$ cat config.mk
export PLATFORM = ihp-sg13g2
export DESIGN_NAME = piece_preview_queue
export DESIGN_NICKNAME = d
export VERILOG_FILES = /design/src/rtl/piece_preview_queue.sv
export SDC_FILE = /design/constraint.sdc
export NUM_CORES = 1
export LEC_CHECK = 0
export ABC_AREA = 0
export BUFFER_PORTS_ARGS = -buffer_cell sg13g2_buf_2
export CORE_MARGIN = 22
export CORE_UTILIZATION = 51
export DETAILED_ROUTE_END_ITERATION = 12
export MAX_ROUTING_LAYER = Metal4
export PLACE_DENSITY_LB_ADDON = 0.25
export REMOVE_ABC_BUFFERS = 1
export SYNTH_ARGS = -nofsm -noshare
export SYNTH_HDL_FRONTEND = slang
export SYNTH_SLANG_ARGS = --single-unit
$ cat constraint.sdc
create_clock -name clk -period 1.4 [get_ports clk]
set_clock_uncertainty 0.05 [all_clocks]
set_input_delay 0.21 -clock clk [delete_from_list [all_inputs] [get_ports clk]]
set_output_delay 0.21 -clock clk [all_outputs]
set_load 0.005 [all_outputs]
$ cat src/rtl/piece_preview_queue.sv
`default_nettype none
// ============================================================================
// Module      : piece_preview_queue
// Description : Preview queue for the next-piece generator with spawn and hold/swap handling.
// Revision    : 1.0 - initial release
// ============================================================================
module piece_preview_queue #(
    parameter int DEPTH      = 3,
    parameter int NUM_PIECES = 6
) (
    input  logic                 clk,
    input  logic                 reset,
    input  logic [2:0]           gen_piece,
    input  logic                 spawn_req,
    input  logic                 hold_req,
    output logic                 spawn_valid,
    output logic [2:0]           spawn_piece,
    output logic [3*DEPTH-1:0]   preview,
    output logic [2:0]           queue_count,
    output logic [2:0]           active_piece,
    output logic                 active_valid,
    output logic [2:0]           hold_piece,
    output logic                 hold_valid,
    output logic                 hold_used
);

    localparam logic [2:0] c_DEPTH      = 3'(DEPTH);
    localparam logic [3:0] c_NUM_PIECES = 4'(NUM_PIECES);

    logic [2:0] r_q [DEPTH];
    logic [2:0] r_count;
    logic       r_skip;
    logic [2:0] r_last;
    logic       r_last_valid;
    logic       r_pending;
    logic       r_pend_hold;
    logic [2:0] r_active;
    logic       r_active_valid;
    logic [2:0] r_hold;
    logic       r_hold_valid;
    logic       r_hold_used;
    logic       r_spawn_valid;

    logic       w_hold_ok;
    logic       w_hold_swap;
    logic       w_hold_pop;
    logic       w_pop_req;
    logic       w_pop;
    logic       w_pend_next;
    logic [2:0] w_cnt_after;
    logic       w_gen_legal;
    logic       w_room;
    logic       w_repeat;
    logic       w_enq;
    logic       w_skip;

    // Hold is refused right after a spawn pulse so pulses never sit back to back.
    assign w_hold_ok   = hold_req && !spawn_req && r_active_valid && !r_hold_used &&
                         !r_pending && !r_spawn_valid;
    assign w_hold_swap = w_hold_ok && r_hold_valid;
    assign w_hold_pop  = w_hold_ok && !r_hold_valid;

    // A pop request that cannot be served now (empty queue or pulse last cycle) stays pending.
    assign w_pop_req   = spawn_req || r_pending || w_hold_pop;
    assign w_pop       = w_pop_req && (r_count != 3'd0) && !r_spawn_valid;
    assign w_pend_next = w_pop_req && !w_pop;

    assign w_cnt_after = r_count - {2'b00, w_pop};
    assign w_gen_legal = ({1'b0, gen_piece} < c_NUM_PIECES);
    assign w_room      = (w_cnt_after < c_DEPTH);
    assign w_repeat    = r_last_valid && (gen_piece == r_last) && !r_skip;
    assign w_enq       = w_room && w_gen_legal && !w_repeat;
    assign w_skip      = w_room && w_gen_legal && w_repeat;

    for (genvar i = 0; i < DEPTH; i++) begin : g_entry
        logic [2:0] w_shift;
        logic [2:0] w_next;

        if (i == DEPTH - 1) begin : g_tail
            assign w_shift = 3'd0;
        end else begin : g_body
            assign w_shift = r_q[i+1];
        end

        always_comb begin
            w_next = w_pop ? w_shift : r_q[i];
            if (w_enq && (w_cnt_after == 3'(i))) begin
                w_next = gen_piece;
            end
        end

        always_ff @(posedge clk) begin
            if (reset) begin
                r_q[i] <= 3'd0;
            end else begin
                r_q[i] <= w_next;
            end
        end

        assign preview[3*i +: 3] = r_q[i];
    end

    always_ff @(posedge clk) begin
        if (reset) begin
            r_count        <= 3'd0;
            r_skip         <= 1'b0;
            r_last         <= 3'd0;
            r_last_valid   <= 1'b0;
            r_pending      <= 1'b0;
            r_pend_hold    <= 1'b0;
            r_active       <= 3'd0;
            r_active_valid <= 1'b0;
            r_hold         <= 3'd0;
            r_hold_valid   <= 1'b0;
            r_hold_used    <= 1'b0;
            r_spawn_valid  <= 1'b0;
        end else begin
            r_count       <= w_cnt_after + {2'b00, w_enq};
            r_spawn_valid <= w_pop || w_hold_swap;
            r_pending     <= w_pend_next;
            r_pend_hold   <= w_pend_next && (r_pend_hold || w_hold_pop);

            if (w_enq) begin
                r_last       <= gen_piece;
                r_last_valid <= 1'b1;
                r_skip       <= 1'b0;
            end else if (w_skip) begin
                r_skip <= 1'b1;
            end

            // A deferred hold keeps hold_used set once its replacement piece arrives.
            if (w_pop) begin
                r_active       <= r_q[0];
                r_active_valid <= 1'b1;
                r_hold_used    <= w_hold_pop || r_pend_hold;
            end

            if (w_hold_pop) begin
                r_hold       <= r_active;
                r_hold_valid <= 1'b1;
                r_hold_used  <= 1'b1;
            end

            if (w_hold_swap) begin
                r_active    <= r_hold;
                r_hold      <= r_active;
                r_hold_used <= 1'b1;
            end
        end
    end

    assign spawn_valid  = r_spawn_valid;
    assign spawn_piece  = r_active;
    assign active_piece = r_active;
    assign active_valid = r_active_valid;
    assign queue_count  = r_count;
    assign hold_piece   = r_hold;
    assign hold_valid   = r_hold_valid;
    assign hold_used    = r_hold_used;

endmodule
`default_nettype wire
After elaboration in Yosys (flattened, before gate mapping)
Memory sizes are Yosys's and may differ from the RTL's.
Index checks and enable logic that the tools add are counted.
{"block": "word_totals", "n_memories": 1, "ram_bits": 9, "latch_bits": 0, "out_inout_bits": 25, "rom_bits": 0, "register_bits": 20}
{"name": "r_q", "words": 3, "word_bits": 3, "rd": 3, "rd_ports_with_merged_regs": 0, "write_ports": 3, "line": "30", "rtl": "logic [2:0] r_q [DEPTH];"}
{"block": "classes", "mux": 19, "bitwise_logic": 3, "n_reduce_logical": 37, "shifts": 0, "addsub": 2, "div_mod_pow": 0, "n_eq_ne": 3, "magnitude_cmp": 2, "multipliers": 0}
{"op": "3-bit 2-to-1 mux", "count": 13}
{"op": "1-bit logical AND", "count": 19}
{"op": "1-bit logical NOT", "count": 8}
{"op": "1-bit 2-to-1 mux", "count": 6}
{"op": "3-bit nonzero test", "count": 2}
{"op": "1-bit logical OR", "count": 4}
{"op": "2-bit nonzero test", "count": 2}
{"op": "3-bit by 1-bit adder with 3-bit output", "count": 1}
{"op": "3-bit by 1-bit equality test with 1-bit output, second input constant", "count": 1}
{"op": "3-bit by 2-bit equality test with 1-bit output, second input constant", "count": 1}
{"op": "3-bit equality test", "count": 1}
{"op": "3-bit logical NOT", "count": 1}
{"op": "3-bit by 2-bit < comparator with 1-bit output, second input constant", "count": 1}
{"op": "3-bit < comparator, second input constant", "count": 1}
{"op": "1-bit OR", "count": 3}
{"op": "3-bit by 1-bit subtractor with 3-bit output", "count": 1}
{"op": "2-bit OR reduction", "count": 1}

Logic depth before layout (Yosys ltp)
Gate-level depths: netlist of run 1.
{"block": "logic_depth", "ltp_word": 17, "depth_mapped": 7, "mapped_depth_nobuf": 5}

Least setup slack after synthesis of run 1
Ideal clock, no wire load.
{"block": "synth_timing", "path_kind": "register to register", "start": "register r_active_valid (netlist: active_valid)", "end": "memory r_q[0][0]", "slack_ns": 0.147, "arrival_time_ns": 1.065, "period_less_slack_ns": 1.253, "n_path_buf": 1, "path_stages_with_launch": 7, "cell_sequence": "dfrbpq_1 -> nor2b_2 -> nand3_1 -> a221oi_1 -> buf_2 -> nand3_1 -> a221oi_1"}
{"item": "start, declared", "line": "38", "rtl": "logic r_active_valid;"}
{"item": "start signal, assigned", "line": "112", "rtl": "r_active_valid <= 1'b0;"}
{"item": "start signal, assigned", "line": "134", "rtl": "r_active_valid <= 1'b1;"}
{"item": "end, declared", "line": "30"}

==> results.cfg, run 1 <==
[floorplan]
io-pin-count = 32
die_y_um = 118
fp.coreArea_sq_um = 5270
die_w_um = 118
start_util_pct = 52.5
die_area_sq_um = 13800
fp-row-count = 19
taps = 0

[synth]
synth.most_common_cell = dfrbpq_1
avgSynthCellArea_sq_um = 16.5
synthDistinctLibCells = 25
synth_area_sq_um = 2770
yosysSeqAreaShare_pct = 51.3
ys_warn_count = 1
synth_top_cell_by_area = dfrbpq_1
synth_top_area_share_pct = 51.3
synthTopCellsByArea = dfrbpq_1 51%, a221oi_1 5.8%, o21ai_1 4.6%
ys.flop_type = dfrbpq_1
synth_top_cells_by_count = 29 x dfrbpq_1, 15 x nor2_1, 14 x o21ai_1, 13 x a21oi_1
syn_inst = 168
yosys_register_bits = 29

[power]
p_total_uw = 2010
peakVddDrop_mv = 3.16
power_per_cell_area_nw_per_um2 = 580
leakage_uw = 0.130

[global_routing]
grt_max_degree = 9
grt_pass1_vias = 1419
grt_use_total_pct = 8.21
grt_pass1_wl_mm = 8.80
grt_antenna_before_repair = 0
overflow = 0

[clock_network]
ctsRootBufferMaster = buf_4
clk_pin_slew_ps = 40
ctsHoldBuffers = 0
cts.sinks = 29
cts_tree = done
htree_levels = 3
cts_buffers = 9
insertion_delay_ps = 220
clk_path_buf_depth = 2

[hold_path]
hold_path_end = r_q[2][2]
worstHoldPathType = input pin to flop
hp-start = gen_piece[2]
holdPathStages = 3

[detailed_routing]
avgViaCountPerCell = 5.70
firstDrtPassIters = 4
dr_total_vias = 1419
postRouteAntennaNets = 0
drt_iter0_drc = 92
wl_per_cell_um = 22.5
routed_wirelength_mm = 5.60
route.detailed.drc = 0

[timing]
slew_violations = 0
finalCriticalPeriod_ps = 1300
setup_violations = 0
max_freq_mhz = 770
drv_fanout = 0
finalHoldViolations = 0
slew_headroom_pct = 89.2
timing.setup.tns_ps = 0
whs_ps = 156
grt_setup_unrepaired = true
period_share_pct = 92.7
worstMarginPinSlew_ps = 271

[cells_and_area]
antenna_cells = 0
utilization_pct = 65.8
area_delta_synth_final_pct = 25.4
final_cell_area_sq_um = 3470
drive_gt1_share_pct = 19.3
final_nets = 255

[placement]
place_area_sq_um = 3280
place_congestion = 0.647
dpl.hpwl_mm = 4.49
portBuffers = 31

[status]
status = finished clean

[job]
maxCapViolCount = 0

[setup_path]
timing.rr.start = active_valid
reg2regPathDepth = 7
crit_fanout = 4
critPathCaptureType = flop
critPathLaunchType = flop
r2r_slack_ps = 100
rr_endpoint = r_q[0][1]
critPathKind = flop to flop
cp.required_ps = 1430
worstPathArrival_ps = 1330
critical path, stage by stage, from the launching register on:
cell	delay (ps)
dfrbpq_2	200
nor2b_2	120
nand3_1	130
a221oi_1	180
buf_1	120
nand3_1	130
buf_1	100
a221oi_1	130
sequential cells by signal, indices dropped and copies added, names as in the netlist, 3 cells and up:
signal	flops
hold_piece	3
r_q	9
queue_count	3
r_last	3
active_piece	3
how the worst max path moves through the flow:
| stage | startpoint | to | slack, ps | cells after the start |
|---|---|---|---|---|
| 2_1_floorplan | active_valid | r_q[1][0] | -50 | 5 |
| 3_3_place_gp | hold_req | r_q[0][1] | 80 | 6 |
| 3_5_place_dp | hold_req | r_q[1][1] | -40 | 6 |
| 4_1_cts | hold_used | r_q[1][1] | 60 | 7 |
| 5_1_grt | active_valid | r_q[0][1] | 0.7 | 7 |
| 6_report | active_valid | r_q[0][1] | 100 | 7 |
per-layer routing:
metal / GRT usage (%) / routed length (um) / vias up / part of all wire (%)
Metal1: - / - / 746 / -
Metal2: 15.8 / 3170 / 635 / 57
Metal3: 8.68 / 2280 / 38 / 41
Metal4: 0 / 146 / 0 / 2.6
Metal5: - / 0 / - / 0
kinds of logic (layout without fill, tap and decap cells):
family,count (synthesis),after routing,synth area share [%]
other,1,29,0.262
buffers and inverters,21,74,5.11
AND/OR/NAND/NOR,67,67,21.8
AO/OA/AOI/OAI,41,41,15.9
XOR/XNOR,3,3,1.57
multiplexers,6,6,3.93
flip-flops,29,29,51.3
stage by stage:
step / instances / worst slack (ps)
final: 249 / 102
after floorplan: 187 / -52.8
after global placement: 232 / 80.7
after detailed placement: 232 / -42.1
after global routing: 249 / 0.678
after CTS: 246 / 64.3
layout by cell type, fill, tap and decap left out, types with 2 or more instances in the layout:
cell      count
nor2b_2       2
buf_4         9
a221oi_1     11
tiehi        29
dfrbpq_1     28
mux2_1        6
and3_1        4
nand2b_1      2
nand3_1       8
a21o_1        2
buf_1        16
nand4_1       3
or2_1         3
o21ai_1      14
nor2_1       15
inv_1        15
xor2_1        3
a21oi_1      13
buf_2        34
and2_1        8
nand2_1      11
nand3b_1      3
nor3_1        6
area by class of cell:
| type | count | area (sq um) |
|---|---|---|
| Inverter | 12 | 65.3 |
| Clock inverter | 3 | 16.3 |
| Timing Repair Buffer | 50 | 425 |
| Sequential cell | 29 | 1420 |
| Clock buffer | 9 | 131 |
| Tie cell | 29 | 210 |
| Multi-Input combinational cell | 117 | 1200 |
| Fill cell | 263 | 1800 |
where the power goes:
| group | internal [uW] | switching, uW |
|---|---|---|
| logic | 147 | 183 |
| registers | 1210 | 33.9 |
| clock network | 240 | 196 |
what timing repair did:
item | 4_1_cts | 5_1_grt
setup buffers | 2 | 3
endpoints found under the setup margin | 1 | 12
resized for setup | 0 | 3
pin swaps | 1 | 4
(Power assumes the default switching activity.)
==> run 2, diff against run 1 <==
--- a/config.mk
+++ b/config.mk
@@ -12,5 +12,5 @@
 export DETAILED_ROUTE_END_ITERATION = 12
 export MAX_ROUTING_LAYER = Metal4
-export PLACE_DENSITY_LB_ADDON = 0.25
+export PLACE_DENSITY = 0.76
 export REMOVE_ABC_BUFFERS = 1
 export SYNTH_ARGS = -nofsm -noshare
==> constraint.sdc (replaced) <==
create_clock -name clk -period 1.4 [get_ports clk]
set_clock_uncertainty 0.05 [all_clocks]
set_input_delay 0.14 -clock clk [delete_from_list [all_inputs] [get_ports clk]]
set_output_delay 0.14 -clock clk [all_outputs]
set_load 0.005 [all_outputs]
==> run 2 against run 1 <==
  * Global-route usage unchanged
  * Cell count up 0.40%
  * Register-to-register slack lost 30 ps
  * Wire length decreased by 1.0%
  * First-iteration DRC count increased by 17%
  * Count of clock-buffer cells in the layout is the same
  * Hold slack lost 64 ps
  * Combinational power hardly changed
  * Clock power is essentially flat
  * Critical path depth down 1
  * Highest routed layer unchanged
==> results.cfg, run 2 (synthesis results as in run 1) <==
[placement]
place_area_sq_um = 3290
portBuffers = 31
dpl.hpwl_mm = 4.38
dp_cells = 234
place_congestion = 0.654
dp_slack_ps = 64.6

[cells_and_area]
multi_input_area_sq_um = 1200
antenna_cells = 0
final_cell_area_sq_um = 3490
utilization_pct = 66.1
layout.cells.non_filler = 250
drive_gt1_share_pct = 18.8
final_nets = 256
fill_cells = 280
largest_reg_flops = 9
area_delta_synth_final_pct = 26.0
register_area_sq_um = 1420
largest_register = r_q
final_common_cell = buf_2
layout_common_cells = 34 x buf_2, 29 x dfrbpq_1, 29 x tiehi

[setup_path]
crit_chain = nor2b_2, nand3_1, a221oi_1, buf_1, nand2b_2, a221oi_1
path_common_cell = a221oi_1
critPathLaunchType = flop
critPathCaptureType = flop
slowest_stage = a221oi_1
critPathMaxStageDelay_ps = 270
crit_fanout = 5
worstPathArrival_ps = 1350
critPathTopFamily = compound AO/OA/AOI/OAI gates
worst-path-buf-inv = 1
cp.required_ps = 1420
critPathKind = flop to flop

[clock_network]
insertion_delay_ps = 220
cts_buffers = 9
clk_path_buf_depth = 2
ctsRootBufferMaster = buf_4
htree_levels = 3
cts_tree = done
cts.sinks = 29
clk_pin_slew_ps = 40

[power]
leakage_uw = 0.126
pwr-share-comb_pct = 16.3
power_per_cell_area_nw_per_um2 = 577
power_frac_seq_pct = 62.1
peakVddDrop_mv = 3.63
p_sw_uw = 411
swShare_pct = 20.4
power_frac_clock_pct = 21.6
intPower_uw = 1600

[global_routing]
grt_antenna_before_repair = 0
overflow = 0
grt_use_total_pct = 8.21
grt_pass1_wl_mm = 8.78
grt_max_degree = 9
grt_pass1_vias = 1461

[timing]
finalHoldViolations = 0
worstMarginPinSlew_ps = 270
slew_violations = 0
drv_fanout = 0
max_freq_mhz = 750
setup_violations = 0
finalCriticalPeriod_ps = 1330
period_share_pct = 95.2
whs_ps = 92.1
grt_setup_unrepaired = false
slew_headroom_pct = 89.2
setup_ws_ps = 67.2

[floorplan]
taps = 0
fp-row-count = 19
die_w_um = 118
die_area_sq_um = 13800
die_y_um = 118
fp.coreArea_sq_um = 5270
io-pin-count = 32
start_util_pct = 52.5

[detailed_routing]
avgViaCountPerCell = 5.68
drt_iter0_drc = 108
route.detailed.drc = 0
dr_total_vias = 1419
postRouteAntennaNets = 0
firstDrtPassIters = 4
routed_wirelength_mm = 5.54
wl_per_cell_um = 22.2

[hold_path]
worstHoldPathType = input pin to flop

[job]
maxCapViolCount = 0

[status]
status = finished clean
run 2: cell types whose count changed in the layout (fill, tap and decap cells not counted), sizes merged:
| cell | previous run | this run |
|---|---|---|
| dlygate4sd3 | 0 | 1 |
run 2: power groups by stage:
stage / logic, uW / registers [uW] / clock network [uW]
3_5_place_dp: 316 / 1260 / 0
3_3_place_gp: 312 / 1260 / 0
2_1_floorplan: 183 / 1260 / 0
4_1_cts: 317 / 1250 / 448
5_1_grt: 362 / 1260 / 490
6_report: 328 / 1250 / 436
run 2: what timing repair did:
item                                    in CTS  in global routing
hold buffers                                 0                  1
gates resized for setup                      0                  3
setup buffers                                0                  3
endpoints found under the setup margin       0                  9
endpoints found under the hold margin        0                  1
run 2: path summary, 6_finish.rpt:
| check | startpoint | to | slack, ps | cells past startpoint |
|---|---|---|---|---|
| hold reg to reg | r_last_valid | r_last_valid | 250 | 2 |
| setup reg to reg | active_valid | r_q[1][2] | 70 | 6 |
| hold / removal | gen_piece[2] | r_q[2][2] | 90 | 3 |
| setup / recovery | active_valid | r_q[1][2] | 70 | 6 |
run 2: routing by layer:
layer   up-vias  track usage (%)  routed length [um]
Metal1      750                -                   -
Metal2      641             14.7                2930
Metal3       28             9.46                2530
Metal4        0                0                  77
Metal5        -                -                   0
run 2: cell type report:
class,count,area share (%)
Clock buffer,9,3.75
Sequential cell,29,40.7
Clock inverter,3,0.468
Timing Repair Buffer,51,12.6
Inverter,12,1.87
Multi-Input combinational cell,117,34.5
Tie cell,29,6.04
run 2: worst register-to-register path, delay by kind of cell, from the launching register on:
family | cells | stage delay, ps
buf+inv | 1 | 130
compound gates | 2 | 440
simple gates | 3 | 340
flops | 1 | 220
run 2: metrics by stage:
step	TNS [ps]	power [uW]
6_report	0	2010
5_1_grt	0	2110
3_3_place_gp	0	1570
3_5_place_dp	0	1580
2_1_floorplan	-266	1440
4_1_cts	0	2010
==> run 3, diff against run 2 <==
- ABC_AREA: 0 -> 1
- GPL_TIMING_DRIVEN: not set -> 0
==> run 3 against run 2 <==
  * The flow now finishes with violations (setup timing)
  * Sequential share of layout area shrank 0.98 points
  * Synthesized cell count grew 5.4%
  * Highest routed layer unchanged
  * Maximum frequency shrank 7.3%
  * Largest cell class unchanged
  * Die area shrank 1.1%
==> results.cfg, run 3 <==
[hold_path]
worstHoldPathType = input pin to flop
hold_path_end = r_q[2][0]
holdPathStages = 3
hp-start = gen_piece[0]

[floorplan]
io-pin-count = 32
taps = 0
fp.coreArea_sq_um = 5210
fp-row-count = 19
die_w_um = 117
start_util_pct = 52.2
die_area_sq_um = 13700
die_y_um = 117

[timing]
finalCriticalPeriod_ps = 1440
timing.setup.tns_ps = -121
setup_violations = 7
drv_fanout = 0
slew_violations = 0
setup_ws_ps = -37.1
period_share_pct = 103
finalHoldViolations = 0
max_freq_mhz = 696
slew_headroom_pct = 90.4
whs_ps = 83.9
grt_setup_unrepaired = true
worstMarginPinSlew_ps = 241

[synth]
yosys_register_bits = 29
synth_top_area_share_pct = 52.2
synthDistinctLibCells = 22
syn_inst = 177
synth_top_cell_by_area = dfrbpq_1
synth_top_cells_by_count = 29 x dfrbpq_1, 23 x nor2_1, 20 x a21oi_1, 17 x nand2_1, 16 x inv_1
avgSynthCellArea_sq_um = 15.4
synth.most_common_cell = dfrbpq_1
synth_area_sq_um = 2720
synthTopCellsByArea = dfrbpq_1 52%, a21oi_1 6.7%, nor2_1 6.1%
yosysSeqAreaShare_pct = 52.2
ys.flop_type = dfrbpq_1
ys_warn_count = 1

[power]
power_per_cell_area_nw_per_um2 = 779
peakVddDrop_mv = 17.3
leakage_uw = 0.120
p_sw_uw = 800
power_frac_seq_pct = 51.8
power_frac_clock_pct = 15.5
intPower_uw = 2000
p_total_uw = 2790
swShare_pct = 28.6
pwr-share-comb_pct = 32.7

[setup_path]
reg2regPathDepth = 15
cp.required_ps = 1440
critPathKind = flop to flop
slowest_stage = dfrbpq_2
critPathLaunchType = flop
crit_fanout = 8
rr_endpoint = r_q[0][0]
r2r_slack_ps = -40
worstPathArrival_ps = 1480
path_common_cell = nand2_2
crit_chain = inv_2, nand2_1, nor2_2, a21oi_2, nor3_2, buf_2, buf_4, nand2_1, nand2_1, nand2_2, nor2_2, nand2_2, nand2_2, nand2_2, a21oi_2
timing.rr.start = spawn_valid
critPathMaxStageDelay_ps = 210
critPathCaptureType = flop

[clock_network]
htree_levels = 3
insertion_delay_ps = 220
clk_pin_slew_ps = 40
cts_buffers = 9
clk_path_buf_depth = 2
cts.sinks = 29
cts_tree = done
ctsRootBufferMaster = buf_4

[cells_and_area]
largest_reg_flops = 9
final_nets = 269
layout_common_cells = 36 x buf_2, 29 x tiehi, 26 x dfrbpq_1
largest_register = r_q
final_common_cell = buf_2
fill_cells = 275
drive_gt1_share_pct = 34.6
antenna_cells = 0
area_delta_synth_final_pct = 31.9

[detailed_routing]
avgViaCountPerCell = 5.18
postRouteAntennaNets = 0
routed_wirelength_mm = 5.32
route.detailed.drc = 0
wl_per_cell_um = 20.2
firstDrtPassIters = 4
dr_total_vias = 1362
drt_iter0_drc = 109

[job]
maxCapViolCount = 0

[placement]
place_congestion = 0.620
portBuffers = 31
dpl.hpwl_mm = 3.93
dp_slack_ps = -208

[global_routing]
grt_pass1_vias = 1351
overflow = 0
grt_pass1_wl_mm = 8.11
grt_max_degree = 9
grt_use_total_pct = 7.74
grt_antenna_before_repair = 0

[status]
status = finished, violations left
violations = setup timing
## run 3: cell types whose count changed after synthesis, sizes merged, moves of 6 or more
cell,previous run,this run
a21oi,13,26
nor2,15,26
and2,8,0
a221oi,11,0
inv,12,20
nand2,12,27
mux2,6,0
o21ai,14,1
## run 3: worst max path at each step
stage	from	end	slack (ps)
final	spawn_valid	r_q[0][0]	-40
after global routing	spawn_valid	r_q[0][0]	-140
after CTS	active_valid	r_q[2][1]	-20
after detailed placement	spawn_valid	r_q[0][1]	-210
after global placement	spawn_valid	r_q[0][0]	-290
after floorplan	spawn_valid	r_q[0][0]	-30
## run 3: area by class of cell
cell class / instances / area (sq um) / share of cell area [%]
clock buffer: 9 / 131 / 3.64
sequential: 29 / 1430 / 39.8
timing repair buffer: 53 / 490 / 13.7
multi-input combinational: 120 / 1180 / 33.0
clock inverter: 3 / 16.3 / 0.455
inverter: 20 / 131 / 3.64
tie: 29 / 210 / 5.87
## run 3: kinds of logic after synthesis
family	count (synthesis)	share of synthesized area [%]
AO/OA/AOI/OAI	33	12.8
flip-flops	29	52.2
buffers and inverters	27	6.14
XOR/XNOR	3	1.60
AND/OR/NAND/NOR	84	27.0
other	1	0.267
## run 3: timing repair
item / 4_1_cts / 5_1_grt
setup endpoints to repair: 13 / 18
pin swaps: 7 / 9
hold buffers: 0 / 0
resized for setup: 13 / 19
cloned: 0 / 0
setup buffers: 10 / 4
## run 3: worst max-delay path: cells and delay by family, from the launching register on
family | cells | cell delay [ps]
flip-flops | 1 | 210
AO/OA/AOI/OAI | 2 | 110
AND/OR/NAND/NOR | 10 | 680
buffers and inverters | 3 | 260
## run 3: metrics by stage
step	std cells	utilization (%)	instance area [sq um]
after floorplan	198	-	2870
after global placement	229	60.6	3150
after detailed placement	237	61.7	3210
after CTS	259	66.7	3470
after global routing	263	68.9	3590
final	263	68.9	3590
## run 3: per-layer routing
metal | vias up | track usage, % | wire length [um]
Metal3 | 35 | 8.51 | 2220
Metal2 | 588 | 14.2 | 2910
Metal5 | - | - | 0
Metal1 | 739 | - | -
Metal4 | 0 | 0.278 | 187
## run 3: power groups by stage
stage               logic, uW  registers, uW  clock network (uW)
floorplan                 484           1440                   0
global placement          716           1450                   0
detailed placement        752           1450                   0
CTS                       831           1450                 450
global route             1010           1460                 491
finish                    914           1450                 434
